--- src/rtl/baby_serial_accumulator.sv ---
// SSEM accumulator stage: executes LDN/SUB bit-serially (LSB first, borrow flop), CMP/NOP in one cycle.
// Optional BABY_ACC_PARALLEL_EN replaces the serial EXEC phase with a single word-parallel subtract.
module baby_serial_accumulator #(
  parameter int WIDTH = 32
) (
  input  logic             clock,
  input  logic             reset,
  input  logic             start,
  input  logic [1:0]       op,
  input  logic [WIDTH-1:0] operand,
  output logic             busy,
  output logic             done,
  output logic [WIDTH-1:0] acc,
  output logic             negative,
  output logic             skip
);

  typedef enum logic [1:0] {
    IDLE = 2'd0,
    EXEC = 2'd1,
    DONE = 2'd2
  } state_t;

  typedef enum logic [1:0] {
    OP_LDN = 2'b00,
    OP_SUB = 2'b01,
    OP_CMP = 2'b10,
    OP_NOP = 2'b11
  } opcode_t;

  state_t           state, nextState;
  opcode_t          opCode;
  logic [WIDTH-1:0] accReg;
  logic [WIDTH-1:0] wReg;
  logic [WIDTH-1:0] sReg;
  logic             skipReg;

`ifndef BABY_ACC_PARALLEL_EN
  localparam int CW = $clog2(WIDTH);

  logic [CW-1:0]    count;
  logic             borrow;
  logic             diffBit;
  logic             borrowNext;
  logic             lastBit;
`endif

  assign opCode = opcode_t'(op);

  always_comb begin
    nextState = state;
`ifndef BABY_ACC_PARALLEL_EN
    diffBit    = wReg[0] ^ sReg[0] ^ borrow;
    borrowNext = (~wReg[0] & sReg[0]) | (~(wReg[0] ^ sReg[0]) & borrow);
    lastBit    = (count == CW'(WIDTH - 1));
`endif
    unique case (state)
      IDLE: begin
        if (start) begin
          if (opCode == OP_LDN || opCode == OP_SUB) nextState = EXEC;
          else                                      nextState = DONE;
        end
      end
      EXEC: begin
`ifndef BABY_ACC_PARALLEL_EN
        if (lastBit) nextState = DONE;
`else
        nextState = DONE;
`endif
      end
      DONE:    nextState = IDLE;
      default: nextState = IDLE;
    endcase
  end

  always_ff @(posedge clock or posedge reset) begin
    if (reset) begin
      state   <= IDLE;
      accReg  <= '0;
      wReg    <= '0;
      sReg    <= '0;
      skipReg <= 1'b0;
`ifndef BABY_ACC_PARALLEL_EN
      count   <= '0;
      borrow  <= 1'b0;
`endif
    end else begin
      state <= nextState;
      unique case (state)
        IDLE: begin
          if (start) begin
            unique case (opCode)
              OP_LDN, OP_SUB: begin
                sReg    <= operand;
                wReg    <= (opCode == OP_SUB) ? accReg : '0;
                skipReg <= 1'b0;
`ifndef BABY_ACC_PARALLEL_EN
                borrow  <= 1'b0;
                count   <= '0;
`endif
              end
              OP_CMP: skipReg <= accReg[WIDTH-1];
              OP_NOP: skipReg <= 1'b0;
              default: skipReg <= 1'b0;
            endcase
          end
        end
        EXEC: begin
`ifndef BABY_ACC_PARALLEL_EN
          // Difference bits enter at the MSB so W holds the full result after WIDTH shifts.
          wReg   <= {diffBit, wReg[WIDTH-1:1]};
          sReg   <= sReg >> 1;
          borrow <= borrowNext;
          count  <= count + 1'b1;
          if (lastBit) accReg <= {diffBit, wReg[WIDTH-1:1]};
`else
          accReg <= wReg - sReg;
`endif
        end
        default: ;
      endcase
    end
  end

  assign busy     = (state == EXEC);
  assign done     = (state == DONE);
  assign acc      = accReg;
  assign negative = accReg[WIDTH-1];
  assign skip     = skipReg;

endmodule

--- config.mk ---
export PLATFORM = ihp-sg13g2
export DESIGN_NAME = baby_serial_accumulator
export DESIGN_NICKNAME = d
export VERILOG_FILES = /design/src/rtl/baby_serial_accumulator.sv
export SDC_FILE = /design/constraint.sdc
export NUM_CORES = 1
export LEC_CHECK = 0
export ABC_AREA = 1
export BUFFER_PORTS_ARGS = -buffer_cell sg13g2_buf_1
export CAP_MARGIN = 20
export CORE_ASPECT_RATIO = 0.8
export CORE_MARGIN = 25
export CORE_UTILIZATION = 35
export CTS_CLUSTER_DIAMETER = 150
export CTS_CLUSTER_SIZE = 4
export DETAILED_ROUTE_END_ITERATION = 10
export HOLD_SLACK_MARGIN = 0.06
export PLACE_DENSITY_LB_ADDON = 0.25
export REMOVE_ABC_BUFFERS = 1
export SLEW_MARGIN = 0
export SYNTH_ARGS = -nofsm -noshare
export SYNTH_HDL_FRONTEND = slang
export SYNTH_SLANG_ARGS = --single-unit
--- constraint.sdc ---
create_clock -name clock -period 5.9 [get_ports clock]
set_clock_uncertainty 0.1 [all_clocks]
set_input_delay 0.59 -clock clock [delete_from_list [all_inputs] [get_ports clock]]
set_output_delay 0.59 -clock clock [all_outputs]
set_load 0.05 [all_outputs]
* Word level (Yosys, flattened, before mapping) *
Cells that the tools add are included.

operators by class
  $add $sub $neg = 1
  multiply operators = 0
  div/mod/pow operators = 0
  order comparisons = 0
  equal/unequal tests = 9
  shift operators = 0
  mux-type cells = 18
  bitwise operators = 7
  reduce and logical (&&, ||, !) cells = 10

operators with widths
  cell                                                              count
  32-bit 2-to-1 mux                                                 5
  32-bit one-hot mux with 2 select lines                            2
  5-bit 2-to-1 mux                                                  2
  5-bit one-hot mux with 2 select lines                             1
  2-bit == test (second input constant)                             3
  2-bit 2-to-1 mux                                                  3
  2-bit AND reduction                                               3
  5-bit by 1-bit adder with 5-bit output (second input constant)    1
  5-bit == test (second input constant)                             1
  2-bit by 1-bit == test with 1-bit output (second input constant)  2
  2-bit logical NOT                                                 2
  2-bit != test (second input constant)                             2
  1-bit one-hot mux with 2 select lines                             2
  2-bit one-hot mux with 2 select lines                             1
  3-bit AND reduction                                               1
  3-bit OR reduction                                                1
  1-bit AND                                                         2
  1-bit 2-to-1 mux                                                  2
  2-bit by 1-bit != test with 1-bit output (second input constant)  1
  1-bit inverter                                                    2
  2-bit nonzero test                                                1
  2-bit OR reduction                                                1
  1-bit bitwise XOR                                                 2
  1-bit logical OR                                                  1
  1-bit bitwise OR                                                  1

storage, ports and cells
  register bits = 105
  latch bits = 0
  RAM bits = 0
  bits in read-only memories = 0
  input port bits = 37
  output and inout bits = 36
  word-level logic and storage cells = 52
  memories = 0

* Longest topological paths before layout *
Gate-level depths: netlist (run 1).

  depth in word-level cells = 5
  depth in mapped cells = 9
  mapped depth without buffers = 7

* Worst setup path after synthesis (run 1) *
OpenSTA, ideal clock, no wires.

  kind = reg2out
  start = register state[1]
  end = output port busy
  arrival time = 0.709 ns
  required time = 5.210 ns
  slack = 4.501 ns
  cell stages (with the launch flop) = 6
  path buffers = 2
  path through = dfrbpq_1 > inv_1 > nand2_1 > buf_2 > inv_2 > buf_1

between the ends
  longest elaborated chain between the ends = 1

RTL lines
  element                                   line  source
  start: declaration                        31    state_t state, nextState;
  start signal: assignment                  88    state <= nextState;
  2-bit by 1-bit == test with 1-bit output  125   assign busy = (state == EXEC);
  end: declaration                          11    output logic busy,

No other way between the ends.

* Worst setup path after layout (run 1) *
Ends and elaborated chain as after synthesis.

==> summary.md, run 1 <==
| Metric | Value |
|---|---|
| Layout area overhead | 15.6% |
| Core footprint | 26000 sq um |
| Leakage | 1000 nW |
| Die width | 231 um |
| Post-DP HPWL | 13700 um |
| Worst slew pin tran | 0.391 ns |
| Die area | 45200 sq um |
| Setup Buffers After CTS | 0 |
| Std-Cell Rows | 38 |
| Initial Utilization | 35.5% |
| Num ports | 73 |
| Clock sink count | 105 |
| Reg area | 5140 sq um |
| Wire length on Metal4 | 122 um |
| Num CTS Buffers | 17 |
| TritonRoute pass-1 iters | 4 |
| Hold Crit Class | register to register |
| Design Power | 2.36 mW |
| H-tree depth | 4 |
| Most frequent cell after synthesis | nand2_1 |
| Synth Area per Inst | 15.6 sq um |
| DR vias | 4144 |
| Max-fanout violation count | 1 |
| Status | finished with violations |
| Worst EP arrival | 1.18 ns |
| Slew headroom | 84.4% |
| Maximum clock frequency | 0.535 GHz |
| Sequential share of the synthesized area | 55.8% |
| Iter 0 DRT Violations | 236 |
| Share of cells above drive strength 1 | 2.65% |
| Fin util | 41.0% |
| Dominant synthesized flop cell | dfrbpq_1 |
| Worst vdd ir | 2700 uV |
| Longest Clk Path Bufs | 2 |
| Metal2 wire length | 9730 um |
| Unique masters post-synth | 17 |
| CP Class | register to primary output |
| FILL cells | 1649 |
| Vias per cell | 5.78 |
| Required time of the critical path | 5.21 ns |
| Final Cycle Share | 31.7% |
| Synthesized flop and latch total | 105 |
| Setup TNS | 0 ns |
| Final count of pins violating max slew | 0 |
| CP startpoint kind | register |
| Final nets | 749 |
| Die H | 195 um |
| Power Density | 222 nW/um^2 |
| Detailed Route WL | 17800 um |
| Worst Path Max Fanout | 8 |
| Mapped cell area | 9220 sq um |
| Vias in the first global route | 4428 |
| Routed wl Metal3 | 7910 um |
| Minimum clock period after layout | 1.87 ns |
| TAP cells | 0 |
| Hold_buf cts | 0 |
| CTS tree | built |
| Yosys warns | 1 |
| Cell count after synthesis | 592 |
| Largest area contributor in the netlist | dfrbpq_1 |
| Clk slew on worst S/H paths | 0.03 ns |
| PostCTS Resize Cnt | 0 |
| Failing checks | fanout limit |
| DRC viols | 0 |
| First-pass GRT wire length | 28800 um |
| Synth area leaders | dfrbpq_1, nand2_1, a21oi_1, nand3_1, nand4_1 |
| Top cell type's share of synthesized area | 55.8% |
| Largest net degree at the start of global routing | 17 |
| Count of endpoints failing setup in the final report | 0 |
| Initial antenna violation count | 0 |
| Maxcap violations | 0 |
| I/O Buffers | 72 |
| Remaining antenna violation count | 0 |
| Most frequent cells after synthesis | nand2_1, dfrbpq_1, a21oi_1, nor2_1, nand3_1 |
| WL per Instance | 24.8 um |
| Total gr overflow | 0 |
| Routability congestion estimate | 0.472 |
| Final hold vios | 0 |
| Worst setup EP type | primary output |
| Tot GR Track Use | 5.41% |
| Skew-Pair Late Insertion Delay | 0.30 ns |
| RSZ-0062 raised after global routing | no |
| Root Buffer | buf_8 |
| Multi-input logic area | 3590 sq um |
| # diodes | 0 |
metrics by stage:
stage / area [sq um] / worst slack [ns] / instances / hold slack, ns
floorplan: 8800 / 2.60 / 547 / 0.162
global placement: 9860 / 3.74 / 693 / 0.173
detailed placement: 9860 / 3.70 / 693 / 0.187
CTS: 10600 / 3.96 / 717 / 0.195
global route: 10600 / 3.81 / 717 / 0.212
finish: 10600 / 4.03 / 717 / 0.196
registers in the layout, indices dropped and copies added, names as in the netlist:
signal / cells
acc: 32
borrow: 1
count: 5
sReg: 32
skip: 1
state: 2
wReg: 32
layout by cell type (no fill, tap or decap), types with 2 or more instances in the layout:
cell,instances
nand2_1,170
buf_1,146
dfrbpq_1,105
nor2_1,42
a21oi_1,42
nand3_1,38
o21ai_1,35
nor2b_1,35
nand2b_1,32
nand4_1,31
inv_1,18
buf_16,16
nor3_1,2
xnor2_1,2
critical path: stages, from the launching register on:
cell and delay [ns]:
dfrbpq_1 0.19, inv_1 0.08, nand2_1 0.24, inv_2 0.13, buf_1 0.24
metal layers:
layer / share of wire, % / track usage, %
Metal4: 0.69 / 0
Metal2: 55 / 13.4
Metal3: 45 / 8.70
Metal5: 0.051 / 0
cells by family (layout without fill, tap and decap cells):
kind of cell	count (synthesis)	count (layout)	share of synthesized area (%)
XOR/XNOR	2	2	0.315
AND/OR/NAND/NOR	351	351	31.1
buffers and inverters	57	182	5.22
flip-flops	105	105	55.8
AO/OA/AOI/OAI	77	77	7.58
worst paths after layout:
check | startpoint | end | slack (ns) | cells after the start
max | state[1] | busy | 4.03 | 4
min | count[1] | count[1] | 0.20 | 2
max reg2reg | state[1] | acc[19] | 4.03 | 9
min reg2reg | count[1] | count[1] | 0.20 | 2
max in group asynchronous | reset | sReg[6] | 4.05 | 7
min in group asynchronous | reset | sReg[30] | 0.51 | 2
cell type report:
class / instances / area share (%)
clock buffers: 17 / 7.04
clock inverters: 7 / 0.358
inverters: 12 / 0.630
multi-input cells: 430 / 33.7
flip-flops and latches: 105 / 48.3
repair buffers: 146 / 9.95
power breakdown:
group	internal [mW]	switching, mW
sequential	1.21	0.0720
combinational	0.148	0.317
clock	0.409	0.208
total	1.77	0.597
No activity file was read; power rests on OpenSTA's default activity.
==> run 2, diff against run 1 <==
==> constraint.sdc (replaced) <==
create_clock -name clock -period 1.85 [get_ports clock]
set_clock_uncertainty 0.1 [all_clocks]
set_input_delay 0.185 -clock clock [delete_from_list [all_inputs] [get_ports clock]]
set_output_delay 0.185 -clock clock [all_outputs]
set_load 0.05 [all_outputs]
==> run 2 against run 1 <==
The run still ends with fanout limit unresolved. Wire length rose by 4.3%. Setup slack worse by 3.8 ns. Utilization grew 2.3 points. Die area is the same. Combinational power rose to 3.4 times the previous value. Design area grew 5.7%. Critical path depth grew 2. Critical endpoint unchanged. Largest power group unchanged. Highest routed layer unchanged.
==> summary.md, run 2 (same netlist as run 1, synthesis figures left out) <==
| Metric | Value |
|---|---|
| Final count of pins violating max slew | 0 (unchanged) |
| Setup Buffers After CTS | 0 (unchanged) |
| CP startpoint kind | register (unchanged) |
| Hold Crit Class | input pin to register (was register to register) |
| Initial antenna violation count | 0 (unchanged) |
| PnR worst setup slack | 0.197 ns (was 4.03 ns) |
| DRC viols | 0 (unchanged) |
| WL per Instance | 24.4 um (was 24.8 um) |
| Share of cells above drive strength 1 | 3.29% (was 2.65%) |
| Detailed Route WL | 18500 um (was 17800 um) |
| RR Startpoint | state[1] (unchanged) |
| FILL cells | 1601 (was 1649) |
| Tot GR Track Use | 5.61% (was 5.41%) |
| Worst EP arrival | 1.37 ns (was 1.18 ns) |
| Skew-Pair Late Insertion Delay | 0.29 ns (was 0.30 ns) |
| Die H | 195 um (unchanged) |
| H-tree depth | 4 (unchanged) |
| Design Power | 7.63 mW (was 2.36 mW) |
| Routability congestion estimate | 0.473 (was 0.472) |
| Layout area overhead | 22.1% (was 15.6%) |
| DR vias | 4327 (was 4144) |
| Num CTS Buffers | 17 (unchanged) |
| Initial Utilization | 35.5% (unchanged) |
| TAP cells | 0 (unchanged) |
| Die width | 231 um (unchanged) |
| Most common library cell in the layout ignoring fill and taps | nand2_1 (unchanged) |
| Worst reg2reg endpoint | sReg[7] (was acc[19]) |
| Die area | 45200 sq um (unchanged) |
| Vias in the first global route | 4601 (was 4428) |
| Largest net degree at the start of global routing | 17 (unchanged) |
| Maxcap violations | 0 (unchanged) |
| RSZ-0062 raised after global routing | no (unchanged) |
| Final nets | 792 (was 749) |
| Post-DP HPWL | 14100 um (was 13700 um) |
| Root Buffer | buf_8 (unchanged) |
| CTS tree | built (unchanged) |
| Reg2Reg Depth | 8 (was 9) |
| Status | finished with violations (unchanged) |
| Std-Cell Rows | 38 (unchanged) |
| Worst slew pin tran | 0.333 ns (was 0.391 ns) |
| Leakage | 982 nW (was 1000 nW) |
| TritonRoute pass-1 iters | 4 (unchanged) |
| Power Density | 678 nW/um^2 (was 222 nW/um^2) |
| Slew headroom | 86.7% (was 84.4%) |
| Worst Path Max Fanout | 8 (unchanged) |
| Max-fanout violation count | 1 (unchanged) |
| Required time of the critical path | 1.56 ns (was 5.21 ns) |
| Vias per cell | 5.69 (was 5.78) |
| Setup TNS | 0 ns (unchanged) |
| Clk slew on worst S/H paths | 0.03 ns (about the same) |
| Core footprint | 26000 sq um (unchanged) |
| Clock sink count | 105 (unchanged) |
| # diodes | 0 (unchanged) |
| Longest Clk Path Bufs | 2 (unchanged) |
| Iter 0 DRT Violations | 250 (was 236) |
| Count of endpoints failing setup in the final report | 0 (unchanged) |
| Final Cycle Share | 89.4% |
| Failing checks | fanout limit (unchanged) |
| Placement Setup Slack | 0.382 ns (was 3.70 ns) |
| Minimum clock period after layout | 1.65 ns |
| Maximum clock frequency | 0.605 GHz |
| I/O Buffers | 72 (unchanged) |
| Crit path to | busy (unchanged) |
| Crit path from | state[1] (unchanged) |
| Most frequent cells in the layout | nand2_1, buf_1, dfrbpq_1 (unchanged) |
| Total gr overflow | 0 (unchanged) |
| Final hold vios | 0 (unchanged) |
| Num ports | 73 (unchanged) |
| Reg area | 5140 sq um (unchanged) |
| First-pass GRT wire length | 30000 um (was 28800 um) |
| Multi-input logic area | 3590 sq um (unchanged) |
| Worst setup EP type | primary output (unchanged) |
| Worst vdd ir | 13000 uV (was 2700 uV) |
| CP Class | register to primary output (unchanged) |
| Reg2reg setup slack | 0.40 ns (was 4.03 ns) |
| Remaining antenna violation count | 0 (unchanged) |
-- run 2: cell types whose count changed in the layout (fill, tap and decap cells not counted) --
cell	previous run	this run
dlygate4sd3_1	0	30
buf_1	146	153
buf_4	0	2
buf_2	0	4
-- run 2: how the worst min path moves through the flow --
| stage | slack, ns | to | startpoint | depth (start not counted) |
|---|---|---|---|---|
| 2_1_floorplan | 0.16 | count[1] | count[1] | 2 |
| 3_3_place_gp | 0.17 | count[1] | count[1] | 2 |
| 3_5_place_dp | 0.18 | count[1] | count[1] | 2 |
| 4_1_cts | 0.06 | sReg[0] | operand[0] | 4 |
| 5_1_grt | 0.07 | sReg[22] | operand[22] | 4 |
| 6_report | 0.07 | sReg[22] | operand[22] | 4 |
-- run 2: area by class of cell --
cell class / count / share of cell area [%]
Multi-Input combinational cell: 430 / 31.9
Timing Repair Buffer: 189 / 14.8
Clock inverter: 7 / 0.339
Clock buffer: 17 / 6.66
Inverter: 12 / 0.596
Sequential cell: 105 / 45.7
-- run 2: what timing repair did --
| item | 4_1_cts | 5_1_grt |
|---|---|---|
| endpoints found under the setup margin | 0 | 1 |
| resized for setup | 0 | 1 |
| hold endpoints to repair | 30 | 0 |
| hold buffers | 30 | 0 |
-- run 2: routing by layer --
layer	track usage, %	up-vias	wire length [um]
Metal1	-	2353	-
Metal2	13.8	1939	10000
Metal3	9.10	32	8400
Metal4	0	3	108
Metal5	0	-	4
-- run 2: power by group --
group	total, mW	switching (mW)	internal [mW]
Sequential	4.08	0.226	3.86
Clock	1.97	0.662	1.30
Combinational	1.57	1.04	0.539
-- run 2: critical path, cell delays in order, from the launching register on --
cell      delay (ns)
dfrbpq_1        0.19
inv_1           0.09
nand2_1         0.17
inv_2           0.10
buf_1           0.16
buf_1           0.17
buf_2           0.18
-- run 2: metrics by stage --
stage	utilization [%]	hold slack [ns]	area (sq um)	cells
floorplan	-	0.162	8800	547
global placement	38.4	0.174	9980	706
detailed placement	38.4	0.175	9980	706
CTS	43.3	0.0621	11300	760
global route	43.3	0.0666	11300	760
finish	43.3	0.0662	11300	760
==> run 3, diff against run 2 <==
--- a/config.mk
+++ b/config.mk
@@ -8,12 +8,13 @@
 export ABC_AREA = 1
 export BUFFER_PORTS_ARGS = -buffer_cell sg13g2_buf_1
 export CAP_MARGIN = 20
-export CORE_ASPECT_RATIO = 0.8
+export CORE_ASPECT_RATIO = 0.75
 export CORE_MARGIN = 25
 export CORE_UTILIZATION = 35
 export CTS_CLUSTER_DIAMETER = 150
 export CTS_CLUSTER_SIZE = 4
 export DETAILED_ROUTE_END_ITERATION = 10
+export GPL_ROUTABILITY_DRIVEN = 1
 export HOLD_SLACK_MARGIN = 0.06
 export PLACE_DENSITY_LB_ADDON = 0.25
 export REMOVE_ABC_BUFFERS = 1
==> run 3 against run 2 <==
Die area rose by 0.15%. Maximum frequency rose by 0.38%. Via count fell by 0.37%. Clock power barely moved. Register-to-register slack got worse by 0.03 ns. Sequential share of layout area fell by 0.24 points. The flow still finishes with violations (fanout limit).
==> summary.md, run 3 (same netlist as run 1, synthesis figures left out) <==
| Metric | Value |
|---|---|
| Status | finished with violations (unchanged) |
| Failing checks | fanout limit (unchanged) |
| Vias per cell | 5.63 (was 5.69) |
| Share of cells above drive strength 1 | 2.61% (was 3.29%) |
| Max incr delay on CP | 0.24 ns (was 0.19 ns) |
| Worst setup EP type | primary output (unchanged) |
| Detailed Route WL | 18500 um (about the same) |
| DR vias | 4311 (was 4327) |
| WL per Instance | 24.2 um (was 24.4 um) |
| Switching power | 1.94 mW (was 1.92 mW) |
| TAP cells | 0 (unchanged) |
| Required time of the critical path | 1.56 ns (about the same) |
| P_int | 5.70 mW (about the same) |
| Vias in the first global route | 4708 (was 4601) |
| PostCTS Resize Cnt | 0 (unchanged) |
| Most frequent cells in the layout | nand2_1, buf_1, dfrbpq_1 (unchanged) |
| Worst slew pin tran | 0.280 ns (was 0.333 ns) |
| Layout area overhead | 22.8% (was 22.1%) |
| Post-DP HPWL | 14100 um (about the same) |
| Die width | 237 um (was 231 um) |
| Clock sink count | 105 (unchanged) |
| I/O Buffers | 72 (unchanged) |
| Flop pwr share | 53.5% (about the same) |
| Num CTS Buffers | 17 (unchanged) |
| Clock share of power | 25.8% (about the same) |
| DRC viols | 0 (unchanged) |
| Buf/Inv on CP | 4 (was 5) |
| Longest Clk Path Bufs | 2 (unchanged) |
| Count of endpoints failing setup in the final report | 0 (unchanged) |
| Combinational power share | 20.7% (about the same) |
| Worst vdd ir | 60400 uV (was 13000 uV) |
| Max-fanout violation count | 1 (unchanged) |
| Final hold vios | 0 (unchanged) |
| Core footprint | 25400 sq um (was 26000 sq um) |
| Final Cycle Share | 89.0% (was 89.4%) |
| WHS | 0.0767 ns (was 0.0662 ns) |
| TritonRoute pass-1 iters | 4 (unchanged) |
| Initial Utilization | 36.3% (was 35.5%) |
| Iter 0 DRT Violations | 266 (was 250) |
| Clk slew on worst S/H paths | 0.03 ns (about the same) |
| Largest net degree at the start of global routing | 17 (unchanged) |
| # diodes | 0 (unchanged) |
| Tot GR Track Use | 5.78% (was 5.61%) |
| Setup Buffers After CTS | 0 (unchanged) |
| CP top delay family | buffers and inverters (unchanged) |
| Minimum clock period after layout | 1.65 ns (about the same) |
| Remaining antenna violation count | 0 (unchanged) |
| Switching share of total power | 25.4% (was 25.2%) |
| RSZ-0062 raised after global routing | no (unchanged) |
| Hold Crit Class | input pin to register (unchanged) |
| H-tree depth | 4 (unchanged) |
| Initial antenna violation count | 0 (unchanged) |
| Total gr overflow | 0 (unchanged) |
| Std-Cell Rows | 36 (was 38) |
| Final count of pins violating max slew | 0 (unchanged) |
| Leakage | 935 nW (was 982 nW) |
| CP startpoint kind | register (unchanged) |
| Placement Setup Slack | 0.330 ns (was 0.382 ns) |
| Die H | 191 um (was 195 um) |
| Cell chain of the critical path | inv_1 > nand2_1 > inv_2 > buf_1 > buf_1 (was inv_1 > nand2_1 > inv_2 > buf_1 > buf_1 > buf_2) |
| Num ports | 73 (unchanged) |
| CP Class | register to primary output (unchanged) |
| Maxcap violations | 0 (unchanged) |
| CTS tree | built (unchanged) |
| Most used cell, CP | buf_1 (unchanged) |
| Most common library cell in the layout ignoring fill and taps | nand2_1 (unchanged) |
| PnR worst setup slack | 0.203 ns (was 0.197 ns) |
| Power Density | 676 nW/um^2 (was 678 nW/um^2) |
| First-pass GRT wire length | 30500 um (was 30000 um) |
| Setup TNS | 0 ns (unchanged) |
| Skew-Pair Late Insertion Delay | 0.30 ns (was 0.29 ns) |
| Routability congestion estimate | 0.457 (was 0.473) |
| Maximum clock frequency | 0.607 GHz (was 0.605 GHz) |
| Final nets | 798 (was 792) |
| Slowest-stage cell, CP | buf_1 (was dfrbpq_1) |
| Slew headroom | 88.8% (was 86.7%) |
| Die area | 45200 sq um (about the same) |
| Worst Path Max Fanout | 8 (unchanged) |
| Root Buffer | buf_8 (unchanged) |
| Worst EP arrival | 1.36 ns (was 1.37 ns) |
[run 3: worst register-to-register path, stage by stage (launching register included)]
cell and delay (ns):
dfrbpq_1 0.20, inv_1 0.09, nand2_1 0.21, inv_2 0.15
nand3_1 0.29, buf_1 0.22, nand2_1 0.06, nand2_1 0.05
[run 3: path summary, 6_finish.rpt]
path	start	cells after the start	slack, ns	end
max in group asynchronous	reset	4	0.96	wReg[22]
max	state[1]	5	0.20	busy
min in group asynchronous	reset	3	0.29	sReg[2]
min reg2reg	count[1]	2	0.18	count[1]
max reg2reg	state[1]	7	0.37	acc[29]
min	operand[21]	4	0.08	sReg[21]
[run 3: final cells by class]
cell class,instances,area [sq um]
Clock inverter,7,38.1
Multi-Input combinational cell,430,3590
Timing Repair Buffer,195,1730
Sequential cell,105,5140
Clock buffer,17,749
Inverter,12,67.1
Fill cell,1593,14100
[run 3: per-layer routing]
layer / routed length [um] / GRT usage (%) / up-vias
Metal2: 10100 / 14.1 / 1919
Metal4: 148 / 0.0768 / 0
Metal5: 0 / 0 / -
Metal3: 8310 / 9.41 / 23
Metal1: - / - / 2369
[run 3: per-stage QoR]
stage | util, % | area, sq um | cells | power (mW)
2_1_floorplan | - | 8800 | 547 | 5.07
3_3_place_gp | 39.2 | 9970 | 708 | 5.62
3_5_place_dp | 39.2 | 9970 | 708 | 5.67
4_1_cts | 44.5 | 11300 | 766 | 7.71
5_1_grt | 44.5 | 11300 | 766 | 8.07
6_report | 44.5 | 11300 | 766 | 7.64
[run 3: power groups by stage]
stage / registers (mW) / logic [mW] / clock network (mW)
after floorplan: 4.10 / 0.966 / 0
after global placement: 4.10 / 1.51 / 0
after detailed placement: 4.12 / 1.55 / 0
after CTS: 4.09 / 1.61 / 2.02
after global routing: 4.13 / 1.84 / 2.10
final: 4.09 / 1.58 / 1.97
[run 3: what timing repair did]
action | CTS | global route
endpoints found under the hold margin | 33 | 0
setup endpoints to repair | 0 | 0
hold buffers | 34 | 0
